File: src/rtl/stage_memory.sv
// stage_memory: vector memory stage; forwards PASS results, serializes STORE lanes to RAM, gathers LOAD lanes from RAM.
module stage_memory #(
  parameter int vectorSize = 4,
  parameter int registerSize = 8,
  parameter int addrWidth = 8
) (
  input  logic                                 clk,
  input  logic                                 reset,
  input  logic                                 valid_in,
  input  logic [1:0]                           MemOp,
  input  logic [addrWidth-1:0]                 base_addr,
  input  logic [vectorSize*registerSize-1:0]   alu_result,
  input  logic [vectorSize*registerSize-1:0]   store_data,
  input  logic [1:0]                           NZ_flags_in,
  output logic                                 stall,
  output logic [addrWidth-1:0]                 mem_addr,
  output logic [registerSize-1:0]              mem_wdata,
  output logic                                 mem_we,
  input  logic [registerSize-1:0]              mem_rdata,
  output logic                                 wb_valid,
  output logic [vectorSize*registerSize-1:0]   wb_data,
  output logic [1:0]                           wb_NZ_flags
);
  localparam int VW = vectorSize * registerSize;
  localparam int LW = (vectorSize > 1) ? $clog2(vectorSize) : 1;
  localparam logic [1:0] IDLE = 2'd0, STORE = 2'd1, LOAD = 2'd2, LAST = 2'd3;
  logic [1:0] state;
  logic [LW-1:0] lane, nl, pl;
  logic [addrWidth-1:0] base_q;
  logic [VW-1:0] sd_q, ld_vec;
  logic [VW-registerSize-1:0] ld_buf;
  logic last_lane;
  assign stall = state != IDLE;
  assign nl = lane + 1'b1;
  assign pl = lane - 1'b1;
  assign last_lane = lane == LW'(vectorSize - 1);
  // the final lane arrives from RAM while in LAST, so it joins the buffered lanes here
  assign ld_vec = {mem_rdata, ld_buf};
  always_ff @(posedge clk or posedge reset) begin
    if (reset) begin
      state <= IDLE;
      lane <= '0;
      base_q <= '0;
      sd_q <= '0;
      ld_buf <= '0;
      mem_addr <= '0;
      mem_wdata <= '0;
      mem_we <= 1'b0;
      wb_valid <= 1'b0;
      wb_data <= '0;
      wb_NZ_flags <= '0;
    end else begin
      wb_valid <= 1'b0;
      case (state)
        IDLE: if (valid_in) begin
          base_q <= base_addr;
          sd_q <= store_data;
          lane <= '0;
          if (MemOp == 2'b10) begin
            state <= STORE;
            mem_we <= 1'b1;
            mem_addr <= base_addr;
            mem_wdata <= store_data[registerSize-1:0];
          end else if (MemOp == 2'b01) begin
            state <= LOAD;
            mem_addr <= base_addr;
          end else begin
            wb_valid <= 1'b1;
            wb_data <= alu_result;
            wb_NZ_flags <= NZ_flags_in;
          end
        end
        STORE: if (last_lane) begin
          state <= IDLE;
          mem_we <= 1'b0;
        end else begin
          lane <= nl;
          mem_addr <= base_q + addrWidth'(nl);
          mem_wdata <= sd_q[nl*registerSize +: registerSize];
        end
        LOAD: begin
          // read data trails the address by one cycle, so it belongs to the previous lane
          if (lane != '0) ld_buf[pl*registerSize +: registerSize] <= mem_rdata;
          if (last_lane) state <= LAST;
          else begin
            lane <= nl;
            mem_addr <= base_q + addrWidth'(nl);
          end
        end
        default: begin
          state <= IDLE;
          wb_valid <= 1'b1;
          wb_data <= ld_vec;
          wb_NZ_flags <= {ld_vec == '0, ld_vec[VW-1]};
        end
      endcase
    end
  end
endmodule

File: config.mk
export PLATFORM = asap7
export DESIGN_NAME = stage_memory
export DESIGN_NICKNAME = d
export VERILOG_FILES = /design/src/rtl/stage_memory.sv
export SDC_FILE = /design/constraint.sdc
export NUM_CORES = 1
export LEC_CHECK = 0
export BUFFER_PORTS_ARGS = -buffer_cell BUFx2_ASAP7_75t_R
export CAP_MARGIN = 0
export CORE_ASPECT_RATIO = 0.8
export CORE_UTILIZATION = 55
export CORNER = BC
export CTS_BUF_LIST = BUFx4_ASAP7_75t_R
export DETAILED_ROUTE_END_ITERATION = 10
export PLACE_DENSITY = 0.81
export SLEW_MARGIN = 20
export SYNTH_ARGS = -nofsm -noshare
export SYNTH_HDL_FRONTEND = slang
export SYNTH_SLANG_ARGS = --single-unit
File: constraint.sdc
# times in ps, capacitances in fF
create_clock -name clk -period 680 [get_ports clk]
set_input_delay 68 -clock clk [delete_from_list [all_inputs] [get_ports clk]]
set_output_delay 68 -clock clk [all_outputs]
set_load 2 [all_outputs]
File: asap7_excerpts/config.mk
# Excerpt of asap7/config.mk
# The design's config.mk overrides what is set with ?=.
export DONT_USE_CELLS          = *x1p*_ASAP7* *xp*_ASAP7*
export DONT_USE_CELLS          += SDF* ICG*
export MIN_ROUTING_LAYER       ?= M2
export MIN_CLK_ROUTING_LAYER   ?= M4
export MAX_ROUTING_LAYER       ?= M7
File: asap7_excerpts/tech.lef
# Excerpt of asap7/lef/asap7_tech_1x_201209.lef
LAYER M1
  TYPE ROUTING ;
  DIRECTION VERTICAL ;
  PITCH 0.036 ;
  WIDTH 0.018 ;
END M1
LAYER M2
  TYPE ROUTING ;
  DIRECTION HORIZONTAL ;
  WIDTH 0.018 ;
  PITCH 0.045 0.036 ;
END M2
LAYER M3
  TYPE ROUTING ;
  DIRECTION VERTICAL ;
  PITCH 0.036 ;
  WIDTH 0.018 ;
END M3
LAYER M4
  TYPE ROUTING ;
  DIRECTION HORIZONTAL ;
  PITCH 0.048 ;
  WIDTH 0.024 ;
END M4
LAYER M5
  TYPE ROUTING ;
  DIRECTION VERTICAL ;
  PITCH 0.048 ;
  WIDTH 0.024 ;
END M5
LAYER M6
  TYPE ROUTING ;
  DIRECTION HORIZONTAL ;
  PITCH 0.064 ;
  WIDTH 0.032 ;
END M6
LAYER M7
  TYPE ROUTING ;
  DIRECTION VERTICAL ;
  PITCH 0.064 ;
  WIDTH 0.032 ;
  TYPE ROUTING ;
  DIRECTION VERTICAL ;
END M7
# Excerpt of asap7/lef/asap7sc7p5t_28_R_1x_220121a.lef
SITE asap7sc7p5t
  CLASS CORE ;
  SIZE 0.054 BY 0.270 ;
END asap7sc7p5t
File: asap7_excerpts/setRC.tcl
# Excerpt of asap7/setRC.tcl
# kohm/um and fF/um, for estimates until the routed wires are extracted.
set_layer_rc -layer M2 -resistance 4.62311E-02 -capacitance 1.84542E-01
set_layer_rc -layer M3 -resistance 3.63251E-02 -capacitance 1.53955E-01
set_layer_rc -layer M4 -resistance 2.03083E-02 -capacitance 1.89434E-01
set_layer_rc -layer M5 -resistance 1.93005E-02 -capacitance 1.71593E-01
set_layer_rc -layer M6 -resistance 1.18619E-02 -capacitance 1.76146E-01
set_layer_rc -layer M7 -resistance 1.25311E-02 -capacitance 1.47030E-01
set_wire_rc -signal -resistance 3.23151E-02 -capacitance 1.73323E-01
set_wire_rc -clock -resistance 5.13971E-02 -capacitance 1.44549E-01
File: asap7_excerpts/cells.lib
/* Excerpt of the cell library that the flow read, with its values unchanged. It holds, for a
   selection of cell families, the type with the most total area after synthesis of the first run.
   Some cells of the worst setup path after layout of the first run are included. Delay tables are
   given for some arcs of that path. The other tables are samples, cut to their first index points.
   Units and nominal conditions, the same in each file, are given once. Everything else is left out.
   */
/* asap7/lib/NLDM/asap7sc7p5t_AO_RVT_FF_nldm_211120.lib.gz */
library (asap7sc7p5t_AO_RVT_FF_nldm_211120) {
  delay_model : table_lookup;
  capacitive_load_unit (1,ff);
  leakage_power_unit : "1pW";
  time_unit : "1ps";
  voltage_unit : "1V";
  input_threshold_pct_fall : 50;
  input_threshold_pct_rise : 50;
  nom_temperature : 0;
  nom_voltage : 0.77;
  output_threshold_pct_fall : 50;
  output_threshold_pct_rise : 50;
  slew_lower_threshold_pct_fall : 10;
  slew_lower_threshold_pct_rise : 10;
  slew_upper_threshold_pct_fall : 90;
  slew_upper_threshold_pct_rise : 90;
  operating_conditions (PVT_0P77V_0C) {
    process : 1;
    temperature : 0;
    voltage : 0.77;
  }
  cell (AOI21x1_ASAP7_75t_R) {
    area : 0.11664;
    leakage_power () {
      value : 80.7926;
    }
    pin (Y) {
      direction : output;
      function : "(!A1 * !B) + (!A2 * !B)";
      max_capacitance : 23.04;
    }
    pin (A1) {
      direction : input;
      capacitance : 1.23979;
    }
    pin (A2) {
      direction : input;
      capacitance : 1.08977;
    }
    pin (B) {
      direction : input;
      capacitance : 1.24162;
    }
  }
}
/* asap7/lib/NLDM/asap7sc7p5t_INVBUF_RVT_FF_nldm_220122.lib.gz */
library (asap7sc7p5t_INVBUF_RVT_FF_nldm_211120) {
  lu_table_template (delay_template_7x7_x1) {
    variable_1 : input_net_transition;
    variable_2 : total_output_net_capacitance;
  }
  cell (BUFx2_ASAP7_75t_R) {
    area : 0.0729;
    pin (Y) {
      direction : output;
      function : "A";
      max_capacitance : 92.16;
      timing () {
        related_pin : "A";
        timing_sense : positive_unate;
        timing_type : combinational;
        cell_rise (delay_template_7x7_x1) {
          index_1 ("5, 10, 20, 40, 80, 160, 320");
          index_2 ("1.44, 2.88, 5.76, 11.52, 23.04, 46.08, 92.16");
          values ( \
            "12.833, 15.1458, 19.2469, 27.0069, 42.2618, 72.6543, 133.354", \
            "14.375, 16.6819, 20.7855, 28.5441, 43.7948, 74.1835, 134.892", \
            "17.1077, 19.4002, 23.4934, 31.2509, 46.5124, 76.8973, 137.61", \
            "20.8177, 23.184, 27.2907, 35.1222, 50.3904, 80.7705, 141.482", \
            "25.6039, 28.1015, 32.3042, 40.0777, 55.4388, 85.8452, 146.558", \
            "31.6728, 34.398, 38.8072, 46.5747, 61.8341, 92.0182, 152.527", \
            "38.4882, 41.6179, 46.4592, 54.3858, 69.8277, 100.137, 160.306" \
          );
        }
      }
    }
    pin (A) {
      direction : input;
      capacitance : 0.577042;
    }
  }
}
/* asap7/lib/NLDM/asap7sc7p5t_OA_RVT_FF_nldm_211120.lib.gz */
library (asap7sc7p5t_OA_RVT_FF_nldm_211120) {
  cell (OA21x2_ASAP7_75t_R) {
    area : 0.10206;
    leakage_power () {
      value : 118.393;
    }
    pin (Y) {
      direction : output;
      function : "(A1 * B) + (A2 * B)";
      max_capacitance : 92.16;
    }
    pin (A1) {
      direction : input;
      capacitance : 0.618357;
    }
    pin (A2) {
      direction : input;
      capacitance : 0.64849;
    }
    pin (B) {
      direction : input;
      capacitance : 0.636321;
    }
  }
}
/* asap7/lib/NLDM/asap7sc7p5t_SIMPLE_RVT_FF_nldm_211120.lib.gz */
library (asap7sc7p5t_SIMPLE_RVT_FF_nldm_250407) {
  lu_table_template (delay_template_7x7) {
    variable_1 : input_net_transition;
    variable_2 : total_output_net_capacitance;
  }
  cell (AND2x4_ASAP7_75t_R) {
    area : 0.1458;
    pin (Y) {
      direction : output;
      function : "(A * B)";
      max_capacitance : 184.32;
      timing () {
        related_pin : "A";
        timing_sense : positive_unate;
        timing_type : combinational;
        cell_fall (delay_template_7x7) {
          index_1 ("5, 10, 20, 40, 80, 160, 320");
          index_2 ("2.88, 5.76, 11.52, 23.04, 46.08, 92.16, 184.32");
          values ( \
            "14.2719, 16.503, 20.3198, 27.2873, 40.8339, 67.7244, 121.445", \
            "15.9704, 18.202, 22.021, 29.0008, 42.5508, 69.4393, 123.17", \
            "19.2737, 21.5035, 25.3264, 32.3034, 45.8536, 72.7428, 126.48", \
            "24.3851, 26.717, 30.6194, 37.6596, 51.2071, 78.1241, 131.834", \
            "31.6507, 34.1595, 38.2088, 45.3328, 58.9173, 85.8292, 139.525", \
            "42.1479, 44.9063, 49.266, 56.5501, 70.1588, 97.037, 150.771", \
            "57.9601, 61.1127, 65.9182, 73.6044, 87.3246, 114.126, 167.777" \
          );
        }
      }
    }
    pin (A) {
      direction : input;
      capacitance : 1.12829;
    }
    pin (B) {
      direction : input;
      capacitance : 1.0873;
    }
  }
  cell (NAND2x1_ASAP7_75t_R) {
    area : 0.08748;
    cell_leakage_power : 73.0228;
    leakage_power () {
      value : 73.0228;
    }
    pin (Y) {
      direction : output;
      function : "(!A) + (!B)";
      max_capacitance : 46.08;
    }
    pin (A) {
      direction : input;
      capacitance : 1.07898;
    }
    pin (B) {
      direction : input;
      capacitance : 1.08055;
    }
  }
}
/* asap7/lib/NLDM/asap7sc7p5t_SEQ_RVT_FF_nldm_220123.lib */
library (asap7sc7p5t_SEQ_RVT_FF_nldm_220123) {
  lu_table_template (delay_template_7x7) {
    variable_1 : input_net_transition;
    variable_2 : total_output_net_capacitance;
  }
  power_lut_template (passive_power_template_7x1) {
    variable_1 : input_transition_time;
  }
  cell (DFFASRHQNx1_ASAP7_75t_R) {
    area : 0.37908;
    leakage_power () {
      value : 190.671;
    }
    pin (QN) {
      direction : output;
      function : "IQN";
      max_capacitance : 46.08;
      timing () {
        related_pin : "CLK";
        timing_sense : non_unate;
        timing_type : rising_edge;
        cell_fall (delay_template_7x7) {
          index_1 ("5, 10, 20, 40, 80, 160, 320");
          index_2 ("0.72, 1.44, 2.88, 5.76, 11.52, 23.04, 46.08");
          values ( \
            "36.5224, 40.4407, 46.7566, 56.3899, 71.9257, 99.6584, 153.253", \
            "38.0546, 41.9779, 48.2945, 57.9249, 73.4601, 101.169, 154.744", \
            "40.8568, 44.7739, 51.0991, 60.73, 76.2625, 103.966, 157.508", \
            "45.0069, 48.9207, 55.2367, 64.8754, 80.4174, 108.155, 161.747", \
            "50.5199, 54.4289, 60.7485, 70.3828, 85.9414, 113.695, 167.257", \
            "57.7569, 61.6462, 67.9493, 77.5765, 93.1119, 120.851, 174.49", \
            "66.8251, 70.6945, 76.9778, 86.5942, 102.135, 129.85, 183.41" \
          );
        }
      }
    }
    pin (CLK) {
      direction : input;
      capacitance : 0.503152;
      internal_power () {
        when : "(!D * !RESETN * !SETN * !QN)";
        rise_power (passive_power_template_7x1) {
          index_1 ("5, 10");
          values ( \
            "0.3345, 0.32966" \
          );
        }
      }
    }
    pin (D) {
      direction : input;
      capacitance : 0.623429;
    }
    pin (RESETN) {
      direction : input;
      capacitance : 0.802909;
    }
    pin (SETN) {
      direction : input;
      capacitance : 1.16446;
    }
    ff (IQN,IQNN) {
      clear : "!SETN";
      clocked_on : "CLK";
      next_state : "!D";
      preset : "!RESETN";
    }
  }
}
; Cells and area after synthesis of the first run, for the excerpt's cell types
[synth_cell_usage]
columns = cell_type, n, total_area_um2
row1 = DFFASRHQNx1, 120, 45.490
row2 = NAND2x1, 100, 8.748
row3 = OA21x2, 81, 8.267
row4 = AOI21x1, 31, 3.616
row5 = BUFx2, 32, 2.333
row6 = AND2x4, 1, 0.146
row7 = types not in the excerpt (28), 267, 22.555
row8 = total, 632, 91.154

; Worst setup path after layout of the first run, arc by arc
; Loads are pin plus wire capacitance. Wire resistance can move a delay away from a plain table lookup.
[layout_path_start]
path_type = register -> output
launch_clk_at_ps = 53.7
[layout_arcs]
columns = cell_type, arc, edge_in_out, input_wire_delay_ps, in_slew_ps, fanout, load_cap_fF, cell_delay_ps, t_out_ps
row1 = DFFASRHQNx1, CLK -> QN, rise -> fall, 0.0, 15.9, 19, 16.62, 85.9, 139.6
row2 = AND2x4, A -> Y, fall -> fall, 1.1, 97.1, 65, 63.22, 48.7, 189.4
row3 = INVx2, A -> Y, fall -> rise, 51.3, 175.0, 17, 16.21, 66.4, 307.0
row4 = BUFx2, A -> Y, rise -> rise, 2.0, 91.5, 1, 2.16, 27.7, 336.7
[layout_capture]
arrival_ps = 336.9
t_required_ps = 612.0
path_slack_ps = 275.1

==> results.tsv, run 1 <==
stage	metric	value	unit
cells_and_area	syn_to_final_growth	19.1	%
yosys	synth.cell_area	91.2	um^2
floorplanning	coreArea	163	um^2
yosys	synth_cells	632	
placement	hpwl	1370	um
global_routing	grt_pass1_wl	3030	um
drt	wl_per_cell	1.95	um
yosys	synth_compound_area_share	23.2	%
clocking	insertion_delay	54	ps
yosys	synthAdderAreaFrac	0.224	%
floorplanning	die_y	13.5	um
timing	slew-limit-headroom	25.5	%
run	maxCapViolCount	0	
clocking	cts_tree	built	
hold_path	hold_start	store_data[30]	
floorplanning	rows	42	
timing	tightest_slew	238	ps
drt	postRouteAntennaNets	0	
drt	drtIter0Drc	256	
drt	vias_per_cell	6.87	
drt	via_count	6635	
clocking	clock_sinks	120	
clocking	cts_buffers	17	
timing	finalSetupViolations	0	
cells_and_area	antenna_cells	0	
timing	period_needed	405	ps
hold_path	min_path_type	in -> reg	
pwr	netSwitchingFraction	38.8	%
clocking	htree_levels	4	
yosys	synthSimpleGateAreaFrac	18.1	%
pwr	seqPwrFrac	39.3	%
floorplanning	start_util	56.0	%
cells_and_area	final_cell_mix	BUFx2, DFFASRHQNx1, TIEHIx1	
timing	post-route-period-util	59.5	%
critical_path	cp-end-kind	output pin	
placement	place.port_buffers	139	
timing	finalHoldViolations	0	
placement	place_congestion	0.591	
drt	drt-pass1-iter-count	4	
yosys	yosysWarnings	1	
pwr	intPower	0.000941	W
critical_path	crit_path_start	state[1]	
yosys	synth_comb_area_leader	compound AO/OA/AOI/OAI gates	
clocking	cts_hold_buf	0	
critical_path	worstPathMaxFanout	65	
pwr	p_leak	52.1	nW
timing	clock_skew	3.15	ps
critical_path	path_class	reg -> out	
cells_and_area	fin_nets	957	
cells_and_area	layout-drive-gt1-share	38.7	%
drt	drc	0	
timing	fin_hold_ws	26.1	ps
critical_path	slowest_stage	DFFASRHQNx1	
global_routing	grt_pass1_vias	6152	
floorplanning	dieWidth	16.4	um
timing	slew_viol_final	0	
clocking	cts_resized	0	
pwr	power.density	14200	nW/um^2
global_routing	gr-total-overflow	0	
yosys	yosysSeqAreaShare	49.9	%
critical_path	worstSetupStartpointType	register	
pwr	pwr-share-comb	49.3	%
yosys	synth_cell_types	34	
global_routing	grt_usage	10.7	%
timing	fin_tns_setup	0	ps
critical_path	path_cells	AND2x4 -> INVx2 -> BUFx2	
critical_path	crit_path_max_incr_delay	86	ps
critical_path	crit_arrival	337	ps
pwr	vdd_drop_max	0.00463	V
clocking	cts_root_buf	BUFx4	
clocking	postCtsSetupBuffers	0	
cells_and_area	layout_commonest_cell	BUFx2	
drt	wirelength	1890	um
global_routing	grt_start_max_net_pins	69	
yosys	synth_seq_cells	120	
pwr	switchingPower	0.000597	W
yosys	synthXorXnorAreaFrac	0.704	%
timing	grt_setup_unrepaired	no	
clocking	clkTransAtPathRegs	16	ps
critical_path	r2r_start	state[1]	
floorplanning	num_io_pins	140	
yosys	syn_area_per_cell	0.144	um^2
floorplanning	dieArea	222	um^2
timing	max_freq	2470	MHz
pwr	clockPowerShare	11.4	%
clocking	clockBufferDepth	2	
outcome	outcome	complete, no violations	
critical_path	critical_path_required	612	ps
-- final timing paths --
path	endpoint	slack [ps]	cells past startpoint
max	stall	275	3
min	sd_q[30]	26	2
max reg2reg	wb_data[23]	321	6
min reg2reg	wb_data[10]	39	1
max in group asynchronous	wb_data[31]	518	3
min in group asynchronous	mem_wdata[6]	32	2
-- through the flow --
stage	utilization, %	setup slack [ps]	instances	area, um^2	total power [W]
final	66.6	275	966	109	0.00154
after global routing	66.6	274	966	109	0.00159
after CTS	66.6	307	966	109	0.00153
after detailed placement	64.9	309	934	106	0.00136
after global placement	64.9	313	934	106	0.00135
after floorplan	-	390	751	96.4	0.00125
-- state kept, by name (all words and copies together), names as in the netlist --
| signal | count |
|---|---|
| wb_NZ_flags | 2 |
| sd_q | 32 |
| wb_valid | 1 |
| lane | 2 |
| wb_data | 32 |
| base_q | 8 |
| ld_buf | 24 |
| mem_addr | 8 |
| mem_we | 1 |
| state | 2 |
| mem_wdata | 8 |
-- cell type report --
class	count	area [um^2]
clock buffers	17	1.74
clock inverters	15	1.08
fillers	883	54.3
inverters	83	3.70
multi-input cells	386	38.5
flip-flops and latches	120	45.5
well taps	84	2.45
tie cells	120	5.25
repair buffers	141	10.3
-- synth_stat cells --
cell         number  share of area [%]
OR2x2            22                2.1
INVx3             1              0.080
OAI21x1           2               0.26
AND4x1            6               0.67
AO32x1            1               0.13
BUFx4f            1               0.13
INVx1            81                3.9
NOR2x1           13                1.2
AO21x1           29                2.8
AOI21x1          31                4.0
XNOR2x2           2               0.35
TIEHIx1           1              0.048
AND3x1           11                1.1
BUFx6f            3               0.48
DFFASRHQNx1     120                 50
BUFx2            32                2.6
AOI22x1           3               0.48
AO221x1           3               0.48
NAND2x2           1               0.16
OA21x2           81                9.1
AND5x1            3               0.38
AND2x2           12                1.2
AOI211x1          2               0.38
OR3x1            13                1.2
AND2x4            1               0.16
OR5x1             1               0.13
FAx1              1               0.22
BUFx3             6               0.58
OA22x2            1               0.16
OA211x2          43                5.5
NAND2x1         100                9.6
XOR2x2            2               0.35
INVx2             1              0.064
OR4x1             2               0.22
-- per-layer routing --
layer  vias up  GRT usage, %  wire length, um
M1        2438             -                -
M7           -             0                0
M5           0          3.19               81
M4          97          4.19              289
M6           0             0                0
M3         554          19.2              835
M2        3546          26.8              678
-- critical path, delay by kind of cell (launching register included) --
| family | cells | cell delay, ps |
|---|---|---|
| flip-flops | 1 | 86 |
| AND/OR/NAND/NOR | 1 | 49 |
| buffers and inverters | 2 | 94 |
-- power groups by stage --
stage                     Clock (W)  Sequential, W  Combinational [W]
after floorplan                   0       0.000571           0.000677
after global placement            0       0.000609           0.000743
after detailed placement          0       0.000611           0.000752
after CTS                  0.000176       0.000604           0.000755
after global routing       0.000184       0.000614           0.000796
final                      0.000175       0.000605           0.000758
-- kinds of logic (layout without fill, tap and decap cells) --
| family | after synthesis | in the layout |
|---|---|---|
| AOI/OAI and AO/OA | 196 | 196 |
| xor gates and xnor gates | 4 | 4 |
| and+or+nand+nor | 185 | 185 |
| buffers and inverters | 125 | 256 |
| DFF | 120 | 120 |
| adders and majority gates | 1 | 1 |
| other | 1 | 120 |
No activity file was read; power rests on OpenSTA's default activity.
==> inputs of run 2 (changes only) <==
CORE_UTILIZATION = 52   (was 55)
PLACE_DENSITY = 0.8   (was 0.81)
clock period = 350 ps   (was 680 ps; I/O delays follow)
==> run 2 against run 1 <==
Setup slack got worse by 200 ps. Total power rose by 96%. Critical path type is now reg -> reg. Clock skew grew 0.55 ps. Clock power is 110% higher.
==> results.tsv, run 2 (synthesis gave the netlist of run 1 again) <==
stage	metric	value	unit	change
outcome	outcome	complete, no violations		unchanged
cells_and_area	antenna_cells	0		unchanged
global_routing	grt_pass1_wl	3090	um	was 3030 um
clocking	postCtsSetupBuffers	0		unchanged
floorplanning	die_y	13.8	um	was 13.5 um
critical_path	r2r-end	wb_data[22]		was wb_data[23]
timing	post-route-period-util	77.6	%	
cells_and_area	layoutNonFillerInstCount	1029		was 966
timing	period_needed	272	ps	
timing	max_freq	3680	MHz	
timing	grt_setup_unrepaired	no		unchanged
critical_path	critical_path_required	389	ps	was 612 ps
clocking	insertion_delay	55	ps	was 54 ps
timing	slew_viol_final	0		unchanged
placement	dp_worst_setup_slack	84.3	ps	was 309 ps
pwr	finalPower	0.00302	W	was 0.00154 W
pwr	vdd_drop_max	0.0107	V	was 0.00463 V
global_routing	grt_pass1_vias	6172		was 6152
global_routing	gr-total-overflow	0		unchanged
drt	wl_per_cell	1.89	um	was 1.95 um
pwr	p_leak	55.2	nW	was 52.1 nW
cells_and_area	layout-drive-gt1-share	42.6	%	was 38.7%
run	maxCapViolCount	0		unchanged
cells_and_area	multiInputGateArea	38.5	um^2	unchanged
timing	finalHoldViolations	0		unchanged
timing	setup_ws	78.4	ps	was 275 ps
cells_and_area	nFillCells	911		was 883
drt	postRouteAntennaNets	0		unchanged
cells_and_area	regArea	45.5	um^2	unchanged
critical_path	r2r_start	state[1]		unchanged
cells_and_area	fin_nets	1018		was 957
critical_path	worstSetupStartpointType	register		unchanged
clocking	clockBufferDepth	2		unchanged
drt	via_count	6825		was 6635
floorplanning	num_io_pins	140		unchanged
floorplanning	dieArea	233	um^2	was 222 um^2
clocking	clock_sinks	120		unchanged
hold_path	min_path_type	in -> reg		unchanged
placement	hpwl	1390	um	was 1370 um
critical_path	path_class	reg -> reg		was reg -> out
critical_path	cp-end-kind	register		was output pin
hold_path	hold_start	store_data[11]		was store_data[30]
timing	fin_tns_setup	0	ps	unchanged
global_routing	grt_start_max_net_pins	64		was 69
global_routing	grt_usage	10.3	%	was 10.7%
critical_path	rrSetupSlack	78	ps	was 321 ps
placement	place.port_buffers	139		unchanged
drt	drt-pass1-iter-count	4		unchanged
drt	drtIter0Drc	178		was 256
placement	dpl.cell_count	942		was 934
floorplanning	coreArea	171	um^2	was 163 um^2
critical_path	ff2ff_path_depth	6		unchanged
clocking	cts_tree	built		unchanged
clocking	cts_root_buf	BUFx4		unchanged
hold_path	hold_depth	3		was 2
hold_path	min_to	sd_q[11]		was sd_q[30]
timing	clock_skew	3.70	ps	was 3.15 ps
pwr	power.density	26600	nW/um^2	was 14200 nW/um^2
timing	slew-limit-headroom	42.5	%	was 25.5%
timing	tightest_slew	184	ps	was 238 ps
cells_and_area	top_regs	sd_q (32), wb_data (32), ld_buf (24)		unchanged
floorplanning	rows	43		was 42
placement	place_congestion	0.551		was 0.591
cells_and_area	stdcell_area	113	um^2	was 109 um^2
clocking	cts_buffers	17		unchanged
drt	wirelength	1950	um	was 1890 um
clocking	clkTransAtPathRegs	18	ps	was 16 ps
cells_and_area	final_cell_mix	BUFx2, DFFASRHQNx1, TIEHIx1		unchanged
critical_path	worstPathMaxFanout	35		was 65
timing	finalSetupViolations	0		unchanged
floorplanning	start_util	53.3	%	was 56.0%
placement	place_area	106	um^2	about the same
cells_and_area	layout_commonest_cell	BUFx2		unchanged
clocking	htree_levels	4		unchanged
cells_and_area	syn_to_final_growth	24.4	%	was 19.1%
floorplanning	dieWidth	16.8	um	was 16.4 um
critical_path	crit_arrival	311	ps	was 337 ps
drt	drc	0		unchanged
drt	vias_per_cell	6.63		was 6.87
run 2: cell count changes in the layout (fill, tap and decap cells not counted), sizes merged:
cell  before  now
BUF      158  219
run 2: report_power, final:
part / internal (W) / total, W / switching [W]
Clock: 0.000141 / 0.000361 / 0.000220
Sequential: 0.000912 / 0.00113 / 0.000223
Combinational: 0.000786 / 0.00153 / 0.000740
Total: 0.00184 / 0.00302 / 0.00118
run 2: critical path, stage by stage, from the launching register on:
cell,delay (ps)
DFFASRHQNx1,67
AND2x4,34
NAND2x2,11
OA22x2,46
INVx3,37
OA211x2,44
AOI21x1,9
run 2: cell type report:
class / instances / share of cell area (%)
tap: 86 / 2.21
sequential: 120 / 40.1
timing repair buffer: 202 / 13.1
tie: 120 / 4.63
multi-input combinational: 386 / 34.0
inverter: 83 / 3.27
clock buffer: 17 / 1.53
clock inverter: 15 / 1.12
run 2: worst max-delay path by stage:
stage,startpoint,end,cells after the start
floorplan,reset,base_q[0],1
global placement,state[1],wb_data[22],6
detailed placement,state[1],wb_data[20],6
CTS,state[1],wb_data[23],6
global route,state[1],wb_data[23],6
finish,state[1],wb_data[22],6
run 2: repair_timing:
action | in CTS | in global routing
hold endpoints to repair | 58 | 13
hold buffers | 46 | 9
endpoints found under the setup margin | 0 | 0
resized for setup | 0 | 0
run 2: stage by stage:
stage	util [%]	hold slack [ps]
finish	66.2	4.35
global route	66.2	0.451
CTS	65.9	0.156
detailed placement	62.2	38.7
global placement	62.2	38.9
floorplan	-	37.1
run 2: layer usage:
metal	GRT usage, %	vias to the layer above	routed length, um
M4	4.03	88	260
M6	0	0	0
M3	18.9	499	895
M7	0	-	0
M5	3.07	0	77
M2	25.3	3678	713
M1	-	2560	-
